==> config.mk <==
export PLATFORM = asap7
export DESIGN_NAME = micro_tile_scan_ctrl
export DESIGN_NICKNAME = d
export VERILOG_FILES = /design/src/rtl/micro_scan_pkg.sv /design/src/rtl/micro_scan_sig.sv /design/src/rtl/micro_tile_scan_ctrl.sv
export SDC_FILE = /design/constraint.sdc
export NUM_CORES = 1
export LEC_CHECK = 0
export ABC_AREA = 1
export BUFFER_PORTS_ARGS = -buffer_cell BUFx2_ASAP7_75t_R
export CAP_MARGIN = 20
export CELL_PAD_IN_SITES_DETAIL_PLACEMENT = 0
export CELL_PAD_IN_SITES_GLOBAL_PLACEMENT = 1
export CORE_UTILIZATION = 47
export CORNER = BC
export DETAILED_ROUTE_END_ITERATION = 10
export GPL_TIMING_DRIVEN = 0
export PLACE_DENSITY_LB_ADDON = 0.1
export REMOVE_ABC_BUFFERS = 1
export SYNTH_ARGS = -nofsm -noshare
export SYNTH_HDL_FRONTEND = slang
export SYNTH_SLANG_ARGS = --single-unit
==> constraint.sdc <==
# times in ps, capacitances in fF
create_clock -name clk -period 270 [get_ports clk]
set_clock_uncertainty 10 [all_clocks]
set_input_delay 40.5 -clock clk [delete_from_list [all_inputs] [get_ports clk]]
set_output_delay 40.5 -clock clk [all_outputs]
set_load 10 [all_outputs]
==> src/rtl/micro_scan_pkg.sv <==
// Shared types, constants and helpers for the micro-tile scan controller.
// Build option: MICRO_SCAN_LFSR_EN selects an 8-bit Galois LFSR stimulus
// instead of the default incrementing counter.
package micro_scan_pkg;

    localparam int unsigned     SIG_W     = 16;
    localparam logic [SIG_W-1:0] SIG_POLY = 16'h1021;
    localparam logic [7:0]       LFSR_TAPS = 8'hB8;

`ifdef MICRO_SCAN_LFSR_EN
    localparam logic [7:0] STIM_SEED = 8'h01;
`else
    localparam logic [7:0] STIM_SEED = 8'h00;
`endif

    typedef enum logic [2:0] {
        StIdle,
        StSelect,
        StTreset,
        StRun,
        StReport,
        StDone
    } scan_state_e;

    // One signature fold: CRC-style shift with the tile output byte XORed into the low bits.
    function automatic logic [SIG_W-1:0] sig_step(input logic [SIG_W-1:0] sig,
                                                  input logic [7:0]       din);
        return {sig[SIG_W-2:0], 1'b0} ^ (sig[SIG_W-1] ? SIG_POLY : '0)
               ^ {{(SIG_W-8){1'b0}}, din};
    endfunction

    // Next stimulus byte driven to the tile.
    function automatic logic [7:0] stim_next(input logic [7:0] s);
`ifdef MICRO_SCAN_LFSR_EN
        return (s >> 1) ^ (s[0] ? LFSR_TAPS : 8'h00);
`else
        return s + 8'd1;
`endif
    endfunction

endpackage

==> src/rtl/micro_scan_sig.sv <==
// 16-bit per-tile signature register: load seed, or fold one byte per enabled cycle.
module micro_scan_sig
    import micro_scan_pkg::*;
#(
    parameter logic [SIG_W-1:0] SEED = 16'hFFFF
) (
    input  logic             clk,
    input  logic             rst,
    input  logic             load,
    input  logic             en,
    input  logic [7:0]       din,
    output logic [SIG_W-1:0] sig
);

    // Load takes priority so each tile starts from a clean seed.
    always_ff @(posedge clk or posedge rst) begin
        if (rst) begin
            sig <= '0;
        end else if (load) begin
            sig <= SEED;
        end else if (en) begin
            sig <= sig_step(sig, din);
        end
    end

endmodule

==> src/rtl/micro_tile_scan_ctrl.sv <==
// Host-side scan initiator for the micro-tile container select mux.
// Walks the enabled tiles in ascending order: select, reset, stimulate/capture, report.
// Build option: MICRO_SCAN_LFSR_EN (LFSR stimulus instead of counter, see micro_scan_pkg).
module micro_tile_scan_ctrl
    import micro_scan_pkg::*;
#(
    parameter int unsigned    NUM_TILES     = 4,
    parameter int unsigned    SETTLE_CYCLES = 2,
    parameter int unsigned    RST_CYCLES    = 4,
    parameter int unsigned    RUN_CYCLES    = 16,
    parameter logic [15:0]    SIG_SEED      = 16'hFFFF,
    localparam int unsigned   SEL_W         = (NUM_TILES > 1) ? $clog2(NUM_TILES) : 1
) (
    input  logic             clk,
    input  logic             rst,
    input  logic             start,
    input  logic [3:0]       tile_mask,
    output logic             busy,
    output logic             done,
    output logic [SEL_W-1:0] sel_out,
    output logic             tile_rst_n,
    output logic [7:0]       tile_ui,
    input  logic [7:0]       tile_uo,
    output logic             res_valid,
    input  logic             res_ready,
    output logic [SEL_W-1:0] res_tile,
    output logic [15:0]      res_sig
);

    localparam int unsigned CNT_W = 16;
    localparam logic [CNT_W-1:0] SETTLE_LAST = CNT_W'(SETTLE_CYCLES - 1);
    localparam logic [CNT_W-1:0] RST_LAST    = CNT_W'(RST_CYCLES - 1);
    localparam logic [CNT_W-1:0] RUN_LAST    = CNT_W'(RUN_CYCLES - 1);

    scan_state_e      state;
    logic [CNT_W-1:0] cnt;
    logic [3:0]       mask_q;
    logic [SEL_W:0]   first_tile;
    logic [SEL_W:0]   next_tile;

    // Lowest enabled tile at or above 'from'; MSB of the result flags a hit.
    // Mask bits at or above NUM_TILES never match.
    function automatic logic [SEL_W:0] find_tile(input logic [3:0] m, input int from);
        logic [SEL_W:0] r;
        r = '0;
        for (int i = 3; i >= 0; i--) begin
            if (i < int'(NUM_TILES) && i >= from && m[i]) begin
                r = {1'b1, SEL_W'(i)};
            end
        end
        return r;
    endfunction

    // Tile search for scan start and for the step after each report.
    always_comb begin
        first_tile = find_tile(tile_mask, 0);
        next_tile  = find_tile(mask_q, int'(sel_out) + 1);
    end

    // Scan FSM with registered outputs; sel_out only moves on SELECT entry while tile_rst_n=0.
    always_ff @(posedge clk or posedge rst) begin
        if (rst) begin
            state      <= StIdle;
            cnt        <= '0;
            mask_q     <= '0;
            busy       <= 1'b0;
            done       <= 1'b0;
            sel_out    <= '0;
            tile_rst_n <= 1'b0;
            tile_ui    <= 8'h00;
            res_valid  <= 1'b0;
            res_tile   <= '0;
        end else begin
            done <= 1'b0;
            unique case (state)
                StIdle: begin
                    // 'done' high means the previous scan just ended; a start there is dropped.
                    if (start && !done) begin
                        mask_q <= tile_mask;
                        busy   <= 1'b1;
                        cnt    <= '0;
                        if (first_tile[SEL_W]) begin
                            sel_out <= first_tile[SEL_W-1:0];
                            state   <= StSelect;
                        end else begin
                            state <= StDone;
                        end
                    end
                end
                StSelect: begin
                    cnt <= cnt + 1'b1;
                    if (cnt == SETTLE_LAST) begin
                        cnt   <= '0;
                        state <= StTreset;
                    end
                end
                StTreset: begin
                    cnt <= cnt + 1'b1;
                    if (cnt == RST_LAST) begin
                        cnt        <= '0;
                        tile_rst_n <= 1'b1;
                        tile_ui    <= STIM_SEED;
                        state      <= StRun;
                    end
                end
                StRun: begin
                    cnt     <= cnt + 1'b1;
                    tile_ui <= stim_next(tile_ui);
                    if (cnt == RUN_LAST) begin
                        cnt        <= '0;
                        tile_rst_n <= 1'b0;
                        tile_ui    <= 8'h00;
                        res_valid  <= 1'b1;
                        res_tile   <= sel_out;
                        state      <= StReport;
                    end
                end
                StReport: begin
                    if (res_ready) begin
                        res_valid <= 1'b0;
                        if (next_tile[SEL_W]) begin
                            sel_out <= next_tile[SEL_W-1:0];
                            state   <= StSelect;
                        end else begin
                            state <= StDone;
                        end
                    end
                end
                StDone: begin
                    done  <= 1'b1;
                    busy  <= 1'b0;
                    state <= StIdle;
                end
                default: state <= StIdle;
            endcase
        end
    end

    micro_scan_sig #(
        .SEED (SIG_SEED)
    ) u_sig (
        .clk  (clk),
        .rst  (rst),
        .load (state == StTreset),
        .en   (state == StRun),
        .din  (tile_uo),
        .sig  (res_sig)
    );

endmodule

* Word level (Yosys, flattened, before mapping) *
Index checks and enable logic that the tools add are counted.

storage, ports and cells
  input bits = 16
  flip-flop bits (word level) = 55
  word-level logic and storage cells = 97
  output and inout bits = 32

operators by class
  reductions and logical operators = 21
  bitwise logic cells = 2
  multiplexer cells = 41
  magnitude comparators = 4
  $add $sub $neg = 3
  equality and inequality tests = 15

operator list
  kind                     count
  $mux W16                 6
  $pmux W16 S4             1
  $mux W3                  15
  $add A16 B1 Y16 const B  1
  $eq A16 B1 Y1 const B    1
  $eq A16 B2 Y1 const B    1
  $eq A16 B4 Y1 const B    1
  $mux W8                  2
  $pmux W8 S2              1
  $xor A16 B16 Y16         1
  $xor A16 B8 Y16          1
  $pmux W3 S5              1
  $ne A2 B2 Y1 const B     7
  $mux W13                 1
  $reduce_and A2 Y1        5
  $reduce_and A5 Y1        2
  $add A8 B1 Y8 const B    1
  $mux W2                  4
  $reduce_bool A2 Y1       4
  $eq A3 B2 Y1 const B     2
  $eq A3 B3 Y1 const B     2
  $ge A1 B3 Y1 const A     2
  $ge A2 B3 Y1 const A     2
  $mux W1                  6
  other kinds (9)          16

* Longest topological paths before layout *
Gate-level depths: netlist of the first run.

  depth in word-level cells = 10
  depth in mapped cells = 9
  mapped depth without buffers = 9

* By module *
A second synthesis of the first run with hierarchy kept.

second synthesis, totals
  cells, all modules = 356
  area, all modules = 49.791 µm²

modules (own cells, without submodules)
  module                instances  seq. area each (µm²)  area each (µm²)  cells each
  micro_tile_scan_ctrl  1          14.405                37.398           272
  micro_scan_sig        1          6.065                 12.393           84

* Worst setup path after synthesis of the first run *
No wires, ideal clock.

  path kind = flip-flop to flip-flop
  from = register state[0]
  to = register cnt[1]
  period minus slack after synthesis = 218.2 ps
  setup time = 15.7 ps
  slack = 51.8 ps
  data required time = 244.3 ps
  path buffers = 2
  cell stages (with the launch flop) = 9
  arrival time = 192.5 ps
  cell sequence = DFFASRHQNx1 INVx3 AND3x4 BUFx6f OAI21x1 INVx4 NOR2x2 BUFx12f OAI22x1

between the ends
  cells in the longest elaborated chain, start to end = 3
  elaborated cells between the ends (all ways) = 8
  classes of those cells = eq/ne: 4; mux: 1; reduce/logical: 3

ends and longest elaborated chain
  what                                                                 RTL line                     RTL
  from (decl)                                                          micro_tile_scan_ctrl.sv:35   scan_state_e state;
  from (signal assigned)                                               micro_tile_scan_ctrl.sv:63   state <= StIdle;
  from (signal assigned)                                               micro_tile_scan_ctrl.sv:84   state <= StSelect;
  from (signal assigned)                                               micro_tile_scan_ctrl.sv:86   state <= StDone;
  $eq A3 B1 Y1 (tied with other cells)                                 micro_tile_scan_ctrl.sv:75   unique case (state)
  $reduce_bool A4 Y1 (no source line) or $ne A2 B2 Y1 (tied branches)  n/a
  $reduce_and A2 Y1 (no source line)                                   n/a
  to (signal assigned)                                                 micro_tile_scan_ctrl.sv:91   cnt <= cnt + 1'b1;
  to (signal assigned)                                                 micro_tile_scan_ctrl.sv:98   cnt <= cnt + 1'b1;
  to (signal assigned)                                                 micro_tile_scan_ctrl.sv:107  cnt <= cnt + 1'b1;
  to (decl)                                                            micro_tile_scan_ctrl.sv:36   logic [CNT_W-1:0] cnt;

Parallel ways exist; a longest one is shown, timed or not.
A chain may end at the register's enable or synchronous reset.

* Final worst setup path of the first run *
  from = register state[0]
  to = register cnt[12]

Same word-level chain as after synthesis.

==> impl_metrics.ini, run 1 <==
[synth]
synth_sequential_area_ratio_pct = 43.5
syn_area_um2 = 47.1
synth_common_cells = INVx1 (62), DFFASRHQNx1 (54), NAND2x1 (38)
yosys-top-cells-area = DFFASRHQNx1 (43%), NAND2x1 (7.1%), XOR2x2 (6.8%)
synth.avg_cell_area_um2 = 0.142
synth_most_common_cell = INVx1
synth_top_area_share_pct = 43.5
synth_cells = 332
synth_flop_cell = DFFASRHQNx1
synth_cell_types = 30
synth-seq-cells = 54
yosysTopAreaCell = DFFASRHQNx1
yosys_warnings = 1
async_reset_ff_share_pct = 100

[die]
design.core.area_um2 = 96.6
io_pins = 48
dieArea_um2 = 144
die_h_um = 12.0
start_util_pct = 48.8
fp-row-count = 36
die_w_um = 12.0

[status]
status = finished clean

[global_route]
overflow = 0
grt_use_total_pct = 6.70
grt_pass1_vias = 2928
grt_pass1_wl_um = 1310
grt_max_degree = 31

[timing]
fin_crit_sh_pct = 96.3
final_hold_viol_count = 0
rsz0062_at_grt = false
worst_pin_slew_ps = 104
final.setup.tns_ps = 0
max_slew_margin_pct = 67.5
clock.fmax_ghz = 3.84
period_needed_ps = 260
setup-violations-final = 0
drv_slew = 0

[place]
place_congestion = 0.505
port-buffer-count = 47
dpl_cell_area_um2 = 54.5
hpwl_um = 592

[layout]
stdcell_area_um2 = 55.7
seqCellArea_um2 = 20.5
final_core_util_pct = 57.7
antenna-diode-count = 0
nets = 454
multi_input_area_um2 = 22.9
syn2layout_area_growth_pct = 18.2
layout-drive-gt1-share_pct = 26.2
num-fill-cells = 568

[route]
post_drt_wl_per_cell_um = 1.51
drt_iter0_drc = 35
route.detailed.drc = 0
first_pass_iters = 3
via_per_inst = 5.92
vias = 3024
ant_nets = 0
drt_wl_total_um = 773

[clock_tree]
cts_tree = built
cts_sinks = 54
cts_max_level = 2
numCtsBuffers = 5
cts_buffer_depth = 2
path_clk_slew_ps = 39
clk_latency_ps = 44
clock-root-buffer = BUFx2

[setup_path]
cpPeakStageDelay_ps = 66
worstSetupEndpointType = flip-flop
required_ps = 289
cp-start-kind = flip-flop
worstPathCellList = INVx3 -> AND3x4 -> OAI21x1 -> INVx4 -> NOR2x2 -> OAI21x1
reg2reg_slack_ps = 10
worst_path_most_repeated_cell = OAI21x1
critPathSlowestCell = DFFASRHQNx1
arrival_ps = 279
crit_type = flip-flop to flip-flop
critPathMaxFanout = 18

[hold_path]
hp-class = input pin to asynchronous set/reset pin

[flow_run]
maxCapViolations = 0

[power]
pwr_density_cell_nw_per_um2 = 27800
peakVddDrop_mv = 8.33
leakagePower_uw = 0.0286
[area by class of cell]
| type | instances | share of cell area (%) |
|---|---|---|
| multi-input combinational | 207 | 41.2 |
| sequential | 54 | 36.8 |
| timing repair buffer | 52 | 7.25 |
| inverter | 64 | 5.21 |
| tie | 54 | 4.24 |
| tap | 72 | 3.77 |
| clock inverter | 3 | 0.890 |
| clock buffer | 5 | 0.655 |
[power breakdown]
part | internal (uW) | switching (uW)
Clock | 35.3 | 106
Sequential | 370 | 102
Combinational | 293 | 643
[final timing paths]
check	start	to	depth (start not counted)
max	state[0]	cnt[12]	6
min	rst	u_sig.sig[5]	2
max reg2reg	state[0]	cnt[12]	6
min reg2reg	res_valid	res_valid	1
max in group asynchronous	rst	sel_out[0]	3
min in group clk	tile_uo[7]	u_sig.sig[7]	3
[registers in the layout, indices dropped and copies added, names as in the netlist]
name        count
cnt            16
u_sig.sig      16
tile_ui         8
mask_q          3
state           3
res_tile        2
sel_out         2
busy            1
done            1
res_valid       1
tile_rst_n      1
[kinds of logic (layout without fill, tap and decap cells)]
group | after synthesis | after routing | share of synthesized area [%]
other | 1 | 54 | 0.0929
buffers and inverters | 70 | 124 | 7.74
xor gates and xnor gates | 23 | 23 | 7.83
AOI/OAI and AO/OA | 74 | 74 | 19.1
DFF | 54 | 54 | 43.5
and+or+nand+nor | 110 | 110 | 21.8
[per-layer routing]
layer  vias up  global-route usage, %  routed length (um)  share of wire [%]
M7           -                      0                   0                  0
M6           0                      0                   0                  0
M5           0                   1.99                  33                4.3
M4          37                   1.38                  30                3.9
M3          91                   13.8                 383                 50
M2        1679                   15.5                 326                 42
M1        1217                      -                   -                  -
[worst max-delay path: cells and delay by family (launching register included)]
family | cells | cell delay, ps
compound gates | 2 | 51
buf+inv | 2 | 34
flops | 1 | 66
simple gates | 2 | 71
[what timing repair did]
action	in CTS	in global routing
resized for setup	1	0
setup endpoints to repair	1	0
hold endpoints to repair	1	2
hold buffers	2	2
setup buffers	0	0
[per-stage QoR]
step | total power (uW) | cells | setup slack, ps | hold WS (ps)
3_5_place_dp | 1420 | 499 | 4.24 | 28.5
6_report | 1550 | 511 | 9.87 | 1.66
5_1_grt | 1610 | 511 | 2.47 | 0.277
3_3_place_gp | 1420 | 498 | 4.43 | 28.0
2_1_floorplan | 1270 | 379 | 27.8 | 26.7
4_1_cts | 1560 | 509 | 10.5 | 0.848
[placed cells by master (no fill, tap or decap), types with 2 or more instances in the layout]
cell,Yosys,final
INVx4,1,3
OA21x2,10,10
TIEHIx1,1,54
NAND3x1,3,3
XOR2x2,20,20
NOR2x2,2,2
AOI21x1,7,7
DFFASRHQNx1,54,54
OR4x1,4,4
BUFx2,3,56
AND3x1,17,17
OAI21x1,16,16
INVx1,62,60
AND2x2,13,13
INVx2,0,2
NAND2x1,38,38
OAI22x1,8,8
AOI22x1,17,17
AOI211x1,2,2
NOR2x1,29,29
AO21x1,12,12
XNOR2x2,3,3
Note: power is estimated with default switching activity, not from simulation.
==> run 2, diff against run 1 <==
--- a/config.mk
+++ b/config.mk
@@ -14,7 +14,7 @@
 export CORNER = BC
 export DETAILED_ROUTE_END_ITERATION = 10
 export GPL_TIMING_DRIVEN = 0
-export PLACE_DENSITY_LB_ADDON = 0.1
+export PLACE_DENSITY = 0.89
 export REMOVE_ABC_BUFFERS = 1
 export SYNTH_ARGS = -nofsm -noshare
 export SYNTH_HDL_FRONTEND = slang
==> impl_metrics.ini, run 2 (synthesis results as in run 1) <==
[layout]
layout-drive-gt1-share_pct = 27.0
syn2layout_area_growth_pct = 19.1
reg_top3 = cnt (16), u_sig.sig (16), tile_ui (8)
antenna-diode-count = 0
stdcell_area_um2 = 56.1
layout_common_cells = INVx1 (61), BUFx2 (60), DFFASRHQNx1 (54), TIEHIx1 (54), NAND2x1 (38)
num-fill-cells = 506
nets = 460
final_common_cell = INVx1
final_core_util_pct = 58.1
final_cells = 517

[global_route]
grt_pass1_wl_um = 1340
grt_max_degree = 22
grt_pass1_vias = 3038
grt_use_total_pct = 6.83
overflow = 0

[flow_run]
maxCapViolations = 0

[route]
first_pass_iters = 3
vias = 3144
drt_wl_total_um = 788
via_per_inst = 6.08
ant_nets = 0
route.detailed.drc = 0
post_drt_wl_per_cell_um = 1.52
drt_iter0_drc = 65

[setup_path]
cp-start-kind = flip-flop
worst_path_most_repeated_cell = OAI21x1
cpPeakStageDelay_ps = 66
path_buf_inv = 2
crit_family = simple AND/OR/NAND/NOR gates
critPathSlowestCell = DFFASRHQNx1
required_ps = 302
worstSetupEndpointType = flip-flop
critPathMaxFanout = 18
worstPathCellList = INVx3 -> AND3x4 -> OAI21x1 -> INVx4 -> NOR2x2 -> NAND2x1 -> OAI21x1
arrival_ps = 290
crit_type = flip-flop to flip-flop

[power]
peakVddDrop_mv = 9.61
leakagePower_uw = 0.0291
pwr_density_cell_nw_per_um2 = 27800

[die]
start_util_pct = 48.8
die_w_um = 12.0
fp-row-count = 36
design.core.area_um2 = 96.6
die_h_um = 12.0
io_pins = 48
dieArea_um2 = 144

[clock_tree]
clk_latency_ps = 45
cts_buffer_depth = 2
cts_tree = built
numCtsBuffers = 5
cts_max_level = 2
cts_sinks = 54
clock-root-buffer = BUFx2
cts_setup_buffers = 0
path_clk_slew_ps = 39

[timing]
worst_pin_slew_ps = 85.5
drv_slew = 0
clock.fmax_ghz = 3.88
period_needed_ps = 257
max_slew_margin_pct = 73.3
final_hold_viol_count = 0
fin_crit_sh_pct = 95.4
rsz0062_at_grt = false
setup-violations-final = 0
final.setup.tns_ps = 0

[place]
place_congestion = 0.549
dpl_cell_area_um2 = 54.9
dp.cells = 501
port-buffer-count = 47
hpwl_um = 603

[hold_path]
hp-class = input pin to flip-flop

[status]
status = finished clean
## run 2: cell count changes in the layout (fill, tap and decap cells not counted)
cell / previous run / this run
CKINVDCx5p33: 1 / 0
BUFx16f: 1 / 0
INVx4: 3 / 1
INVx1: 60 / 61
INVx2: 2 / 1
BUFx12f: 0 / 2
BUFx2: 56 / 60
INVx5: 0 / 3
BUFx6f: 0 / 1
## run 2: stage by stage
stage | total power [uW] | worst slack, ps | hold slack (ps)
3_3_place_gp | 1410 | 5.73 | 28.1
2_1_floorplan | 1270 | 27.8 | 26.7
4_1_cts | 1560 | 11.7 | 0.151
3_5_place_dp | 1420 | 3.62 | 28.6
6_report | 1560 | 12.5 | 2.52
5_1_grt | 1610 | 4.35 | 0.896
## run 2: layer usage
metal	vias up	GRT usage, %	wire length, um
M1	1229	-	-
M2	1745	15.0	303
M3	130	14.6	406
M4	40	1.36	40
M5	0	2.33	37
M6	0	0	0
M7	-	0	0
## run 2: worst paths after layout
check                           cells after the start           end  slack, ps       start
worst max register to register                      7      state[1]         13    state[0]
max in group asynchronous                           6      state[1]        180         rst
worst max-delay path                                7      state[1]         13    state[0]
worst min-delay path                                3  u_sig.sig[0]          3  tile_uo[0]
worst min register to register                      1     res_valid         28   res_valid
min in group asynchronous                           4  u_sig.sig[0]          8         rst
## run 2: worst min-delay path: cells and delay by family
family	cells	cell delay, ps
AO/OA/AOI/OAI	1	7
XOR/XNOR	1	16
buffers and inverters	1	11
## run 2: timing repair
item / CTS / global route
endpoints found under the setup margin: 3 / 0
resized for setup: 1 / 0
hold buffers: 4 / 4
hold endpoints to repair: 2 / 4
## run 2: power breakdown
group | internal (uW) | total [uW] | switching, uW
clock | 36.7 | 145 | 108
sequential | 370 | 472 | 102
combinational | 295 | 942 | 646
total | 702 | 1560 | 856
## run 2: layout make-up
class / count / area (um2) / share of cell area, %
repair buffers: 58 / 4.68 / 8.34
tie cells: 54 / 2.36 / 4.21
inverters: 64 / 2.89 / 5.14
clock inverters: 3 / 0.306 / 0.546
flip-flops and latches: 54 / 20.5 / 36.5
multi-input cells: 207 / 22.9 / 40.9
clock buffers: 5 / 0.365 / 0.650
well taps: 72 / 2.10 / 3.74
==> run 3, diff against run 2 <==
--- a/config.mk
+++ b/config.mk
@@ -10,11 +10,12 @@
 export CAP_MARGIN = 20
 export CELL_PAD_IN_SITES_DETAIL_PLACEMENT = 0
 export CELL_PAD_IN_SITES_GLOBAL_PLACEMENT = 1
-export CORE_UTILIZATION = 47
+export CORE_UTILIZATION = 48
 export CORNER = BC
+export CTS_BUF_LIST = BUFx4_ASAP7_75t_R BUFx8_ASAP7_75t_R
 export DETAILED_ROUTE_END_ITERATION = 10
 export GPL_TIMING_DRIVEN = 0
-export PLACE_DENSITY = 0.89
+export PLACE_DENSITY = 0.9
 export REMOVE_ABC_BUFFERS = 1
 export SYNTH_ARGS = -nofsm -noshare
 export SYNTH_HDL_FRONTEND = slang
==> impl_metrics.ini, run 3 (synthesis results as in run 1) <==
[layout]
seqCellArea_um2 = 20.5
nets = 454
final_core_util_pct = 58.3
num-fill-cells = 513
antenna-diode-count = 0
final_common_cell = INVx1
stdcell_area_um2 = 55.7
final_cells = 511
reg_top3 = cnt (16), u_sig.sig (16), tile_ui (8)
multi_input_area_um2 = 22.9
layout-drive-gt1-share_pct = 26.0
syn2layout_area_growth_pct = 18.3
layout_common_cells = INVx1 (61), DFFASRHQNx1 (54), TIEHIx1 (54)

[place]
port-buffer-count = 47
place_congestion = 0.555
dpl_cell_area_um2 = 54.8
hpwl_um = 594
dpl_worst_slack_ps = 2.94
dp.cells = 501

[setup_path]
arrival_ps = 276
crit_type = flip-flop to flip-flop
critPathMaxFanout = 15
worstSetupEndpointType = flip-flop
cpPeakStageDelay_ps = 64
required_ps = 291
cp-start-kind = flip-flop
critPathSlowestCell = DFFASRHQNx1
worstPathCellList = NAND2x1 -> OA21x2 -> INVx1 -> NOR2x1 -> XOR2x2 -> AOI21x1

[clock_tree]
cts_buffer_depth = 2
clock-root-buffer = BUFx4
path_clk_slew_ps = 23
cts_max_level = 2
cts_tree = built
numCtsBuffers = 5
cts_sinks = 54
clk_latency_ps = 45

[timing]
rsz0062_at_grt = false
max_slew_margin_pct = 73.7
final_hold_viol_count = 0
worst_pin_slew_ps = 84.3
clock.fmax_ghz = 3.92
period_needed_ps = 255
drv_slew = 0
fin_ws_ps = 15.2
final.setup.tns_ps = 0
fin_crit_sh_pct = 94.4
setup-violations-final = 0

[route]
route.detailed.drc = 0
drt_iter0_drc = 103
ant_nets = 0
first_pass_iters = 4
drt_wl_total_um = 758
vias = 3101
via_per_inst = 6.07
post_drt_wl_per_cell_um = 1.48

[die]
fp-row-count = 36
start_util_pct = 49.3
design.core.area_um2 = 95.5
io_pins = 48
die_w_um = 11.9
die_h_um = 11.9
dieArea_um2 = 142

[power]
pwr_density_cell_nw_per_um2 = 28000
leakagePower_uw = 0.0289
peakVddDrop_mv = 10.3

[global_route]
grt_max_degree = 21
grt_use_total_pct = 6.97
grt_pass1_wl_um = 1300
grt_pass1_vias = 2961
overflow = 0

[flow_run]
maxCapViolations = 0

[status]
status = finished clean

[hold_path]
hp-class = input pin to flip-flop
-- run 3: final timing paths --
path                            start            to  slack (ps)  cells past startpoint
setup / recovery             state[0]       cnt[11]          15                      6
hold / removal             tile_uo[3]  u_sig.sig[3]           4                      3
setup reg to reg             state[0]       cnt[11]          15                      6
hold reg to reg            tile_ui[2]    tile_ui[2]          28                      1
max in group asynchronous         rst      state[2]         165                      5
min in group asynchronous         rst    tile_ui[0]          10                      3
-- run 3: area by class of cell --
class	count	share of cell area [%]
Inverter	64	5.18
Clock buffer	5	0.916
Multi-Input combinational cell	207	41.2
Clock inverter	3	0.445
Tap cell	72	3.77
Sequential cell	54	36.7
Timing Repair Buffer	52	7.51
Tie cell	54	4.24
-- run 3: layer usage --
layer | share of wire [%] | wire (um) | vias to the layer above | track usage [%]
M4 | 7.0 | 53 | 49 | 1.85
M5 | 5.3 | 40 | 0 | 2.10
M3 | 51 | 386 | 146 | 14.6
M2 | 37 | 278 | 1689 | 15.4
M7 | 0 | 0 | - | 0
M6 | 0 | 0 | 0 | 0
M1 | - | - | 1217 | -
-- run 3: repair_timing --
| item | in CTS | in global routing |
|---|---|---|
| hold buffers | 2 | 0 |
| hold endpoints to repair | 9 | 0 |
| setup buffers | 0 | 0 |
| resized for setup | 0 | 1 |
| setup endpoints to repair | 0 | 3 |
-- run 3: metrics by stage --
stage               hold slack (ps)  total power [uW]
global placement               27.8              1410
finish                         4.11              1560
global route                   3.00              1620
CTS                            3.27              1570
detailed placement             28.0              1420
floorplan                      26.7              1270
-- run 3: worst max-delay path, delay by kind of cell, from the launching register on --
kind            cells  cell delay, ps
compound gates      2              51
xor+xnor            1              25
buf+inv             1              37
flops               1              64
simple gates        2              49
-- run 3: power breakdown --
| part | internal (uW) | switching, uW | leakage (uW) |
|---|---|---|---|
| Sequential | 370 | 101 | 0.00608 |
| Combinational | 294 | 643 | 0.0223 |
| Clock | 51.8 | 102 | 0.000560 |
